## config.mk

```make
export PLATFORM = ihp-sg13g2
export DESIGN_NAME = l2_miss_arbiter_flat
export DESIGN_NICKNAME = d
export VERILOG_FILES = /design/src/rtl/l2_miss_arbiter_pkg.sv /design/src/rtl/l2_miss_arbiter_if.sv /design/src/rtl/l2_miss_arbiter_wb_port_mux.sv /design/src/rtl/l2_miss_arbiter.sv /design/src/flat_wrapper.sv
export SDC_FILE = /design/constraint.sdc
export NUM_CORES = 1
export LEC_CHECK = 0
export ABC_AREA = 1
export BUFFER_PORTS_ARGS = -buffer_cell sg13g2_buf_2
export CAP_MARGIN = 20
export CELL_PAD_IN_SITES_DETAIL_PLACEMENT = 2
export CELL_PAD_IN_SITES_GLOBAL_PLACEMENT = 2
export CORE_AREA = 20 20 278 281
export DETAILED_ROUTE_END_ITERATION = 7
export DIE_AREA = 0 0 298 301
export GPL_ROUTABILITY_DRIVEN = 0
export MAX_ROUTING_LAYER = Metal4
export PLACE_DENSITY_LB_ADDON = 0.15
export SETUP_SLACK_MARGIN = 0.2
export SYNTH_ARGS = -nofsm -noshare
export SYNTH_HDL_FRONTEND = slang
export SYNTH_SLANG_ARGS = --single-unit
```

## constraint.sdc

```tcl
create_clock -name clk -period 0.8 [get_ports clk]
set_input_delay 0.04 -clock clk [delete_from_list [all_inputs] [get_ports clk]]
set_output_delay 0.04 -clock clk [all_outputs]
set_load 0.02 [all_outputs]
```

## src/rtl/l2_miss_arbiter_pkg.sv

```systemverilog
// Shared types and width constants for the L2 miss arbiter.
// Optional build macro: ARB_ROUND_ROBIN_EN (round-robin tie break in place
// of fixed dcache priority).
package l2_miss_arbiter_pkg;

    // Default wishbone widths: one 128-bit line, line address ADR[15:4].
    localparam int LINE_W = 128;
    localparam int ADR_W  = 12;
    localparam int SEL_W  = LINE_W / 8;

    typedef enum logic [1:0] {
        IDLE  = 2'd0,
        GNT_I = 2'd1,
        GNT_D = 2'd2
    } arb_state_t;

    typedef enum logic {
        SRC_I = 1'b0,
        SRC_D = 1'b1
    } arb_src_t;

    // Winner of an arbitration round. Only meaningful when at least one
    // request is present; the caller qualifies it with req_i | req_d.
    function automatic arb_src_t pick_winner(
        input logic     req_i,
        input logic     req_d,
        input arb_src_t last_gnt,
        input logic     rr_en
    );
        arb_src_t win;
        if (req_i && req_d) begin
            if (rr_en) begin
                win = (last_gnt == SRC_D) ? SRC_I : SRC_D;
            end else begin
                win = SRC_D;
            end
        end else if (req_d) begin
            win = SRC_D;
        end else begin
            win = SRC_I;
        end
        return win;
    endfunction

endpackage

```

## src/rtl/l2_miss_arbiter_if.sv

```systemverilog
// Wishbone line-transfer interface used on both L1 miss ports and the L2 port.
// The master modport is the side that drives CYC/STB; slave answers with
// DAT_S/ACK/RTY.
interface l2_miss_arbiter_if #(
    parameter int LINE_W = l2_miss_arbiter_pkg::LINE_W,
    parameter int ADR_W  = l2_miss_arbiter_pkg::ADR_W,
    parameter int SEL_W  = l2_miss_arbiter_pkg::SEL_W
);
    logic              cyc;
    logic              stb;
    logic              we;
    logic [SEL_W-1:0]  sel;
    logic [ADR_W-1:0]  adr;
    logic [LINE_W-1:0] dat_m;
    logic [LINE_W-1:0] dat_s;
    logic              ack;
    logic              rty;

    modport master (
        output cyc, stb, we, sel, adr, dat_m,
        input  dat_s, ack, rty
    );

    modport slave (
        input  cyc, stb, we, sel, adr, dat_m,
        output dat_s, ack, rty
    );
endinterface

```

## src/rtl/l2_miss_arbiter_wb_port_mux.sv

```systemverilog
// Combinational 2:1 steering between the icache and dcache miss ports and the
// single L2 port. Request signals follow the selected master only while a
// grant is valid; ACK/RTY are returned only to that master. Read data is
// broadcast because it is qualified by ACK at the receiver.
module l2_miss_arbiter_wb_port_mux
    import l2_miss_arbiter_pkg::*;
(
    input  logic             gnt_valid,
    input  arb_src_t         src,
    l2_miss_arbiter_if.slave  icache,
    l2_miss_arbiter_if.slave  dcache,
    l2_miss_arbiter_if.master l2
);

    // Steer requests to L2 and route the termination back to the owner.
    always_comb begin
        l2.cyc     = 1'b0;
        l2.stb     = 1'b0;
        l2.we      = 1'b0;
        l2.sel     = '0;
        l2.adr     = '0;
        l2.dat_m   = '0;
        icache.ack = 1'b0;
        icache.rty = 1'b0;
        dcache.ack = 1'b0;
        dcache.rty = 1'b0;
        if (gnt_valid) begin
            if (src == SRC_D) begin
                l2.cyc     = dcache.cyc;
                l2.stb     = dcache.stb;
                l2.we      = dcache.we;
                l2.sel     = dcache.sel;
                l2.adr     = dcache.adr;
                l2.dat_m   = dcache.dat_m;
                dcache.ack = l2.ack;
                dcache.rty = l2.rty;
            end else begin
                l2.cyc     = icache.cyc;
                l2.stb     = icache.stb;
                l2.we      = icache.we;
                l2.sel     = icache.sel;
                l2.adr     = icache.adr;
                l2.dat_m   = icache.dat_m;
                icache.ack = l2.ack;
                icache.rty = l2.rty;
            end
        end
    end

    assign icache.dat_s = l2.dat_s;
    assign dcache.dat_s = l2.dat_s;

endmodule

```

## src/rtl/l2_miss_arbiter.sv

```systemverilog
// Arbitrates the icache and dcache miss ports onto the single L2 wishbone
// port. One grant per transaction; the grant is released when the L2 answers
// with ACK or RTY, or when the owner drops CYC.
// Build macro: ARB_ROUND_ROBIN_EN -- when defined, a tie goes to the master
// that was not granted last; otherwise dcache always wins a tie.
module l2_miss_arbiter (
    input  logic              clk,
    input  logic              rst_n,
    l2_miss_arbiter_if.slave  icache,
    l2_miss_arbiter_if.slave  dcache,
    l2_miss_arbiter_if.master l2
);
    import l2_miss_arbiter_pkg::*;

`ifdef ARB_ROUND_ROBIN_EN
    localparam logic RR_EN = 1'b1;
`else
    // last_gnt_reg is still maintained so both builds share one FSM.
    localparam logic RR_EN = 1'b0;
`endif

    arb_state_t state_reg;
    arb_src_t   last_gnt_reg;

    logic     req_i;
    logic     req_d;
    logic     gnt_valid;
    logic     owner_cyc;
    logic     gnt_done;
    arb_src_t gnt_src;
    arb_src_t winner;

    assign req_i = icache.cyc & icache.stb;
    assign req_d = dcache.cyc & dcache.stb;

    assign winner = pick_winner(req_i, req_d, last_gnt_reg, RR_EN);

    // Grant qualifier: outputs are only driven while a master owns the port.
    assign gnt_valid = (state_reg != IDLE);
    assign gnt_src   = (state_reg == GNT_D) ? SRC_D : SRC_I;

    // The transaction ends on a termination from L2 or an abort by the owner.
    assign owner_cyc = (gnt_src == SRC_D) ? dcache.cyc : icache.cyc;
    assign gnt_done  = l2.ack | l2.rty | ~owner_cyc;

    // Grant FSM: arbitrate in IDLE, hold the grant until the transaction ends.
    always_ff @(posedge clk) begin
        if (!rst_n) begin
            state_reg    <= IDLE;
            last_gnt_reg <= SRC_D;
        end else begin
            case (state_reg)
                IDLE: begin
                    if (req_i || req_d) begin
                        state_reg <= (winner == SRC_D) ? GNT_D : GNT_I;
                    end
                end
                GNT_I, GNT_D: begin
                    if (gnt_done) begin
                        state_reg    <= IDLE;
                        last_gnt_reg <= gnt_src;
                    end
                end
                default: begin
                    state_reg <= IDLE;
                end
            endcase
        end
    end

    l2_miss_arbiter_wb_port_mux u_mux (
        .gnt_valid (gnt_valid),
        .src       (gnt_src),
        .icache    (icache),
        .dcache    (dcache),
        .l2        (l2)
    );

endmodule
```

## src/flat_wrapper.sv

```systemverilog
// flat-port wrapper written by rule: the top's interface ports become plain ports
module l2_miss_arbiter_flat import l2_miss_arbiter_pkg::*;
  (clk, rst_n, icache_cyc, icache_stb, icache_we, icache_sel, icache_adr, icache_dat_m, icache_dat_s, icache_ack, icache_rty, dcache_cyc, dcache_stb, dcache_we, dcache_sel, dcache_adr, dcache_dat_m, dcache_dat_s, dcache_ack, dcache_rty, l2_cyc, l2_stb, l2_we, l2_sel, l2_adr, l2_dat_m, l2_dat_s, l2_ack, l2_rty);
  l2_miss_arbiter_if icache_i ();
  l2_miss_arbiter_if dcache_i ();
  l2_miss_arbiter_if l2_i ();
  input  logic clk;
  input  logic rst_n;
  input wire logic [$bits(icache_i.cyc)-1:0] icache_cyc;
  input wire logic [$bits(icache_i.stb)-1:0] icache_stb;
  input wire logic [$bits(icache_i.we)-1:0] icache_we;
  input wire logic [$bits(icache_i.sel)-1:0] icache_sel;
  input wire logic [$bits(icache_i.adr)-1:0] icache_adr;
  input wire logic [$bits(icache_i.dat_m)-1:0] icache_dat_m;
  output wire logic [$bits(icache_i.dat_s)-1:0] icache_dat_s;
  output wire logic [$bits(icache_i.ack)-1:0] icache_ack;
  output wire logic [$bits(icache_i.rty)-1:0] icache_rty;
  input wire logic [$bits(dcache_i.cyc)-1:0] dcache_cyc;
  input wire logic [$bits(dcache_i.stb)-1:0] dcache_stb;
  input wire logic [$bits(dcache_i.we)-1:0] dcache_we;
  input wire logic [$bits(dcache_i.sel)-1:0] dcache_sel;
  input wire logic [$bits(dcache_i.adr)-1:0] dcache_adr;
  input wire logic [$bits(dcache_i.dat_m)-1:0] dcache_dat_m;
  output wire logic [$bits(dcache_i.dat_s)-1:0] dcache_dat_s;
  output wire logic [$bits(dcache_i.ack)-1:0] dcache_ack;
  output wire logic [$bits(dcache_i.rty)-1:0] dcache_rty;
  output wire logic [$bits(l2_i.cyc)-1:0] l2_cyc;
  output wire logic [$bits(l2_i.stb)-1:0] l2_stb;
  output wire logic [$bits(l2_i.we)-1:0] l2_we;
  output wire logic [$bits(l2_i.sel)-1:0] l2_sel;
  output wire logic [$bits(l2_i.adr)-1:0] l2_adr;
  output wire logic [$bits(l2_i.dat_m)-1:0] l2_dat_m;
  input wire logic [$bits(l2_i.dat_s)-1:0] l2_dat_s;
  input wire logic [$bits(l2_i.ack)-1:0] l2_ack;
  input wire logic [$bits(l2_i.rty)-1:0] l2_rty;
  assign icache_i.cyc = icache_cyc;
  assign icache_i.stb = icache_stb;
  assign icache_i.we = icache_we;
  assign icache_i.sel = icache_sel;
  assign icache_i.adr = icache_adr;
  assign icache_i.dat_m = icache_dat_m;
  assign icache_dat_s = icache_i.dat_s;
  assign icache_ack = icache_i.ack;
  assign icache_rty = icache_i.rty;
  assign dcache_i.cyc = dcache_cyc;
  assign dcache_i.stb = dcache_stb;
  assign dcache_i.we = dcache_we;
  assign dcache_i.sel = dcache_sel;
  assign dcache_i.adr = dcache_adr;
  assign dcache_i.dat_m = dcache_dat_m;
  assign dcache_dat_s = dcache_i.dat_s;
  assign dcache_ack = dcache_i.ack;
  assign dcache_rty = dcache_i.rty;
  assign l2_cyc = l2_i.cyc;
  assign l2_stb = l2_i.stb;
  assign l2_we = l2_i.we;
  assign l2_sel = l2_i.sel;
  assign l2_adr = l2_i.adr;
  assign l2_dat_m = l2_i.dat_m;
  assign l2_i.dat_s = l2_dat_s;
  assign l2_i.ack = l2_ack;
  assign l2_i.rty = l2_rty;
  l2_miss_arbiter u_core (.clk(clk), .rst_n(rst_n), .icache(icache_i), .dcache(dcache_i), .l2(l2_i));
endmodule
```

==> results.cfg, run 1 <==
[die]
rows = 68
die_x_um = 298
dieHeight_um = 301
initial_core_util_pct = 9.33
taps = 0
core_area_sq_um = 66300
dieArea_sq_um = 89700
io_pins = 869

[grt]
grt_usage_pct = 7.87
grt-ovfl-total = 0
grt_max_degree = 9
antenna_found_initial = 0
grt_pass1_wl_um = 54300
grt_pass1_vias = 6084

[worst_setup_path]
crit_top_cell = buf_8
cp_data_arrival_time_ps = 970
slowest_delay_ps = 190
worstSetupEndpointType = output pin
start_kind = flop
crit_chain = inv_4, nand2_2, buf_2, buf_8, buf_8, buf_8, o21ai_1, buf_2
critPathKind = flop to output pin
worst_path_max_delay_cell = dfrbpq_2
cp_max_fo = 8
worstPathRequired_ps = 760

[cells_and_area]
register_area_sq_um = 102
drive_gt1_share_pct = 53.4
area_growth_pct = 68.9
mostFrequentLayoutCells = buf_2, inv_1, nand2_1, o21ai_1, buf_8
final_common_cell = buf_2
fillers = 5266
nNetsFinal = 1534
multi_input_area_sq_um = 2830
final_util_pct = 15.8
largest_register_ffs = 2
layoutNonFillerInstCount = 1082
diodes = 0

[power_and_ir_drop]
p_sw_share_pct = 45.0
vdd_drop_max_mv = 2.86
seq_power_share_pct = 4.0
switching_power_mw = 1.79
pwr_density_cell_nw_per_um2 = 380
p_leak_nw = 3520
p_clk_share_pct = 8.4
internal_power_mw = 2.18
combPwrFrac_pct = 87.6

[timing]
fin_skew_ps = 0.190
finalWorstSetupSlack_ps = -210
hold_viol = 0
fin_crit_sh_pct = 126
drv_slew = 0
worstMarginPinSlew_ps = 133
drv_fanout = 0
fin_crit_ps = 1010
slew_headroom_pct = 94.7
finalSetupViolations = 165
timing.fmax_mhz = 990
rsz0062_at_grt = yes

[placed_design]
portBuffers = 484
dp_cells = 1066
hpwl_um = 38200

[synth]
syn-instance-count = 798
ys_seq_area_share_pct = 1.58
ys_warn_count = 1
synth_cell_types = 19
synth_seq_cells = 2
synthesis.area_sq_um = 6180
syn_avg_cell_area_sq_um = 7.75
ys.flop_type = dfrbpq_1

[clocking]
htree_levels = 1
numCtsBuffers = 3
cts_max_path_buffers = 2
path_clk_slew_ps = 20
clock_latency_ps = 120
clock-sinks = 2
cts_tree = built
cts_hold_buf = 0
clockRootBuffer = buf_8

[run_status]
violations = setup timing
status = finished, violations left

[drt]
wl_per_cell_um = 38.1
num_vias = 5123
drt_iter0_markers = 124
ant_nets = 0
drt-total-wl_um = 41300
drcViolationCount = 0
firstDrtPassIters = 4
avgViaCountPerCell = 4.73

[flow_run]
cap_viol_max_count = 0

[min_path]
hold_path_class = primary input to output pin
## synth_stat cells, types with 2 or more instances
master,instances,area share (%)
buf_1,262,31
buf_8,12,4.6
nor2b_1,2,0.29
o21ai_1,158,23
dfrbpq_1,2,1.6
nand2_2,5,0.88
nand3_1,2,0.29
buf_2,16,2.3
nand2_1,168,20
inv_1,162,14
## through the flow
| stage | cell area [sq um] | total power [mW] | hold WS [ps] | TNS, ps | worst slack, ps |
|---|---|---|---|---|---|
| CTS | 10300 | 4.02 | 80.1 | -28450 | -230 |
| floorplan | 6250 | 2.15 | 126 | 0 | 46.8 |
| finish | 10400 | 3.97 | 80.0 | -24330 | -210 |
| global placement | 9350 | 3.28 | 80.1 | -5380 | -82.7 |
| detailed placement | 9360 | 3.28 | 80.1 | -13440 | -325 |
| global route | 10400 | 4.30 | 80.2 | -37320 | -291 |
## final cells by class
class                      instances  area share, %
clock buffer                       3          0.678
timing repair buffer             572           62.6
tie                                2          0.139
sequential                         2          0.973
inverter                         163           8.57
multi-input combinational        340           27.1
## worst max-delay path: cells and delay by family (launching register included)
kind                   cells  cell delay [ps]
AOI/OAI and AO/OA          1               90
DFF                        1              190
and+or+nand+nor            1               70
buffers and inverters      6              510
## metal layers
metal   GRT usage [%]  up-vias  wire (um)
Metal3           10.8       40      21200
Metal1              -     2676          -
Metal2           11.8     2407      19800
Metal4          0.188        0        294
Metal5              -        -          0
## cells by family (layout without fill, tap and decap cells)
kind of cell	count (synthesis)	count (layout)	synth area share, %
simple gates	180	180	21.6
flops	2	2	1.58
compound gates	160	160	23.6
other cells	1	2	0.117
buf+inv	455	738	53.1
## worst paths after layout
check,cells after the start,slack (ps),endpoint,start
worst max register to register,10,-110,u_core.state_reg[1]$_SDFFE_PN0P_,u_core.state_reg[0]$_SDFFE_PN0P_
worst min register to register,3,410,u_core.state_reg[1]$_SDFFE_PN0P_,u_core.state_reg[1]$_SDFFE_PN0P_
worst min-delay path,0,80,dcache_dat_s[123],l2_dat_s[123]
worst max-delay path,8,-210,l2_dat_m[17],u_core.state_reg[0]$_SDFFE_PN0P_
## power by group through the flow
stage	clock, mW	combinational (mW)	sequential (mW)
2_1_floorplan	0	1.99	0.159
3_3_place_gp	0	3.13	0.158
3_5_place_dp	0	3.12	0.158
4_1_cts	0.335	3.53	0.156
5_1_grt	0.344	3.79	0.157
6_report	0.335	3.48	0.157
## repair_timing
item | 4_1_cts | 5_1_grt
hold endpoints to repair | 0 | 0
setup buffers | 11 | 2
pin swaps | 17 | 16
resized for setup | 82 | 8
endpoints found under the setup margin | 165 | 165
Note: power is estimated with default switching activity, not from simulation.
==> run 2: changes to the inputs <==
TNS_END_PERCENT = 1   (was default)
==> run 2 against run 1 <==
  * The run still ends with setup timing unresolved
  * Non-clock buffer count shrank 5
  * Register-to-register slack better by 40 ps
  * Clock-buffer cell count did not move
  * Sequential power barely moved
  * Power shrank 9.7%
  * Core utilization fell by 1.4 points
  * Cell count shrank 0.46%
  * Sequential cell count did not move
  * Global-route usage barely moved
  * Via count decreased by 1.4%
  * Hold slack did not move
  * Largest cell class unchanged
==> results.cfg, run 2 (synthesis results as in run 1) <==
[timing]
fin_crit_sh_pct = 124
finalSetupViolations = 165
rsz0062_at_grt = yes
worstMarginPinSlew_ps = 159
drv_fanout = 0
fin_skew_ps = 0.633
finalWorstSetupSlack_ps = -189
hold_viol = 0
slew_headroom_pct = 93.7
drv_slew = 0
fin_crit_ps = 989
timing.fmax_mhz = 1010

[clocking]
clockRootBuffer = buf_8
clock_latency_ps = 120
cts_tree = built
cts_setup_buffers = 0
cts_max_path_buffers = 2
cts_hold_buf = 0
htree_levels = 1
path_clk_slew_ps = 20
numCtsBuffers = 3
clock-sinks = 2

[die]
dieArea_sq_um = 89700
io_pins = 869
die_x_um = 298
dieHeight_um = 301
initial_core_util_pct = 9.33
rows = 68
taps = 0
core_area_sq_um = 66300

[power_and_ir_drop]
p_leak_nw = 3550
internal_power_mw = 1.84
pwr_density_cell_nw_per_um2 = 377
p_sw_share_pct = 48.5
switching_power_mw = 1.74
p_clk_share_pct = 9.4
p_total_mw = 3.58
combPwrFrac_pct = 86.2
vdd_drop_max_mv = 5.23
seq_power_share_pct = 4.4

[placed_design]
hpwl_um = 38600
portBuffers = 484

[drt]
wl_per_cell_um = 38.3
metal4_length_um = 482
dr_wl_metal3_um = 21000
firstDrtPassIters = 4
drt_iter0_markers = 106
num_vias = 5049
ant_nets = 0
drcViolationCount = 0
routedLengthmetal2_um = 19700
drt-total-wl_um = 41200
avgViaCountPerCell = 4.69

[cells_and_area]
diodes = 0
nNetsFinal = 1529
mostFrequentLayoutCells = buf_2, nand2_1, inv_1, o21ai_1, buf_8
largest_register_ffs = 2
final_util_pct = 14.4
area_growth_pct = 53.9
drive_gt1_share_pct = 51.9
final_common_cell = buf_2

[worst_setup_path]
cp_data_arrival_time_ps = 950
critPathKind = flop to output pin
path_buf_inv = 5
slowest_delay_ps = 200
start_kind = flop
crit_family = buffers and inverters
worst_path_max_delay_cell = dfrbpq_2
crit_chain = buf_4, buf_8, buf_4, buf_4, nand2_1, o21ai_1, buf_2
worstPathRequired_ps = 760
worstSetupEndpointType = output pin
crit_top_cell = buf_4
cp_max_fo = 8

[grt]
grt_max_degree = 9
grt_pass1_wl_um = 53900
grt_pass1_vias = 5982
grt-ovfl-total = 0
antenna_found_initial = 0
grt_usage_pct = 7.84

[min_path]
hold_path_class = primary input to output pin

[run_status]
violations = setup timing
status = finished, violations left

[flow_run]
cap_viol_max_count = 0
[run 2: final timing paths]
check / slack [ps] / to / startpoint / cells past startpoint
setup / recovery: -190 / l2_sel[8] / u_core.state_reg[0]$_SDFFE_PN0P_ / 7
hold / removal: 80 / dcache_dat_s[122] / l2_dat_s[122] / 0
setup reg to reg: -70 / u_core.state_reg[0]$_SDFFE_PN0P_ / u_core.state_reg[0]$_SDFFE_PN0P_ / 8
hold reg to reg: 410 / u_core.state_reg[0]$_SDFFE_PN0P_ / u_core.state_reg[0]$_SDFFE_PN0P_ / 3
[run 2: power groups by stage]
stage	Clock, mW	Combinational [mW]	Sequential [mW]
after floorplan	0	1.98	0.159
after global placement	0	3.09	0.157
after detailed placement	0	3.09	0.157
after CTS	0.339	3.16	0.157
after global routing	0.344	3.38	0.158
final	0.336	3.09	0.156
[run 2: layer usage]
metal	vias up	track usage (%)	part of all wire [%]
Metal5	-	-	0
Metal4	0	0.304	1.2
Metal3	60	10.6	51
Metal2	2324	11.8	48
Metal1	2665	-	-
[run 2: layout make-up]
| class | count | area [sq um] |
|---|---|---|
| timing repair buffer | 567 | 5640 |
| inverter | 163 | 893 |
| multi-input combinational | 340 | 2800 |
| fill | 5322 | 56700 |
| tie | 2 | 14.5 |
| clock buffer | 3 | 70.8 |
| sequential | 2 | 102 |
[run 2: timing repair]
| item | CTS | global route |
|---|---|---|
| endpoints found under the setup margin | 165 | 165 |
| pin swaps | 3 | 5 |
| gates resized for setup | 25 | 2 |
[run 2: per-stage QoR]
stage               setup WS (ps)  hold slack (ps)  instance area, sq um  TNS (ps)  std cells
finish                       -189             80.0                  9520    -23620       1077
global placement             -127             80.1                  9290    -10490       1073
detailed placement           -280             80.1                  9290    -13050       1074
CTS                          -230             80.1                  9500    -30300       1077
global route                 -282             80.2                  9520    -38780       1077
floorplan                    46.8              126                  6220         0        799
[run 2: worst reg2reg max path: cells and delay by family (launching register included)]
family,cells,stage delay [ps]
DFF,1,200
buffers and inverters,3,240
and+or+nand+nor,4,200
AOI/OAI and AO/OA,1,100
==> run 3: changes to the inputs <==
REMOVE_ABC_BUFFERS = 1   (was default)
==> run 3 against run 2 <==
  * The run still ends with setup timing unresolved
  * Critical path type unchanged
  * Worst setup slack lost 74 ps
  * Wire length grew 130%
  * Sequential share of layout area shrank 0.060 points
  * Critical path depth grew 1
  * Register-to-register slack lost 160 ps
  * Fmax shrank 6.9%
  * Sequential cell count is the same
  * Cell count grew 1.4%
  * First-iteration DRC count grew to 4.6 times the previous value
==> results.cfg, run 3 (synthesis results as in run 1) <==
[run_status]
status = finished, violations left
violations = setup timing

[die]
dieArea_sq_um = 89700
initial_core_util_pct = 9.33
dieHeight_um = 301
rows = 68
die_x_um = 298
taps = 0
io_pins = 869
core_area_sq_um = 66300

[cells_and_area]
area_growth_pct = 60.2
drive_gt1_share_pct = 52.4
layoutNonFillerInstCount = 1092
diodes = 0
final_util_pct = 14.9
nNetsFinal = 1544
mostFrequentLayoutCells = buf_2, nand2_1, inv_1, o21ai_1, buf_8
final_common_cell = buf_2
largest_register_ffs = 2
final_area_sq_um = 9900

[worst_setup_path]
crit_top_cell = buf_2
slowest_delay_ps = 190
critPathKind = flop to output pin
start_kind = flop
path_buf_inv = 6
worstPathRequired_ps = 760
r2r-start = u_core.state_reg[0]$_SDFFE_PN0P_
crit_family = buffers and inverters
cp_data_arrival_time_ps = 1020
worst_path_max_delay_cell = dfrbpq_2
crit_start = u_core.state_reg[0]$_SDFFE_PN0P_
crit_chain = inv_4, nand2_2, buf_8, buf_2, buf_8, buf_2, o21ai_1, buf_2
worstSetupEndpointType = output pin
cp_max_fo = 6

[drt]
firstDrtPassIters = 4
avgViaCountPerCell = 5.74
drt-total-wl_um = 93600
drcViolationCount = 0
drt_iter0_markers = 490
ant_nets = 0
num_vias = 6266
wl_per_cell_um = 85.8

[min_path]
min_from = l2_dat_s[9]
hold_path_class = primary input to output pin

[clocking]
numCtsBuffers = 3
clockRootBuffer = buf_8
cts_max_path_buffers = 2
clock-sinks = 2
clock_latency_ps = 120
cts_tree = built
path_clk_slew_ps = 20
htree_levels = 1

[grt]
grt_pass1_vias = 6577
grt_usage_pct = 18.2
antenna_found_initial = 0
grt_pass1_wl_um = 110000
grt_max_degree = 9
grt-ovfl-total = 0

[power_and_ir_drop]
p_leak_nw = 3520
pwr_density_cell_nw_per_um2 = 390
p_total_mw = 3.86
vdd_drop_max_mv = 7.54

[timing]
setup_tns_ps = -33440
worstMarginPinSlew_ps = 214
fin_crit_sh_pct = 133
fin_skew_ps = 0.773
drv_slew = 0
finalSetupViolations = 165
hold_slack_ps = 80.6
fin_crit_ps = 1060
finalWorstSetupSlack_ps = -263
rsz0062_at_grt = yes
timing.fmax_mhz = 941
hold_viol = 0
slew_headroom_pct = 91.5
drv_fanout = 0

[placed_design]
place_ws_ps = -405
dp_cells = 1075
portBuffers = 484
hpwl_um = 84700
placed_area_sq_um = 9330

[flow_run]
cap_viol_max_count = 0
## run 3: what timing repair did
item / 4_1_cts / 5_1_grt
resized for setup: 47 / 13
hold buffers: 0 / 0
endpoints found under the setup margin: 165 / 165
cloned: 0 / 0
setup buffers: 14 / 0
hold endpoints to repair: 0 / 0
pin swaps: 6 / 8
## run 3: path summary, 6_finish.rpt
check / to / slack, ps / cells after the start
worst max register to register: u_core.state_reg[0]$_SDFFE_PN0P_ / -230 / 12
worst min register to register: u_core.state_reg[1]$_SDFFE_PN0P_ / 430 / 3
worst max-delay path: l2_dat_m[26] / -260 / 8
worst min-delay path: icache_dat_s[9] / 80 / 0
## run 3: layer usage
metal	up-vias	GRT usage (%)	wire, um
Metal3	228	25.8	51500
Metal5	-	-	0
Metal4	0	1.61	4020
Metal2	3346	25.0	38100
Metal1	2692	-	-
## run 3: report_power, final
part | internal (mW) | switching (mW)
clock | 0.273 | 0.0556
sequential | 0.150 | 0.00628
combinational | 1.53 | 1.85
## run 3: final cells by class
cell class / instances / area (sq um)
Clock buffer: 3 / 70.8
Sequential cell: 2 / 99.8
Timing Repair Buffer: 582 / 6020
Multi-Input combinational cell: 340 / 2810
Fill cell: 5372 / 56300
Tie cell: 2 / 14.5
Inverter: 163 / 893
## run 3: worst register-to-register path, stage by stage (launching register included)
cell and delay [ps]:
dfrbpq_2 190, inv_4 30, buf_1 70, buf_2 80, buf_8 70, buf_8 60, buf_8 60, nand3_1 70
nand2_2 50, nand2_2 60, nand2_1 40, nand2_1 50, a21oi_1 70
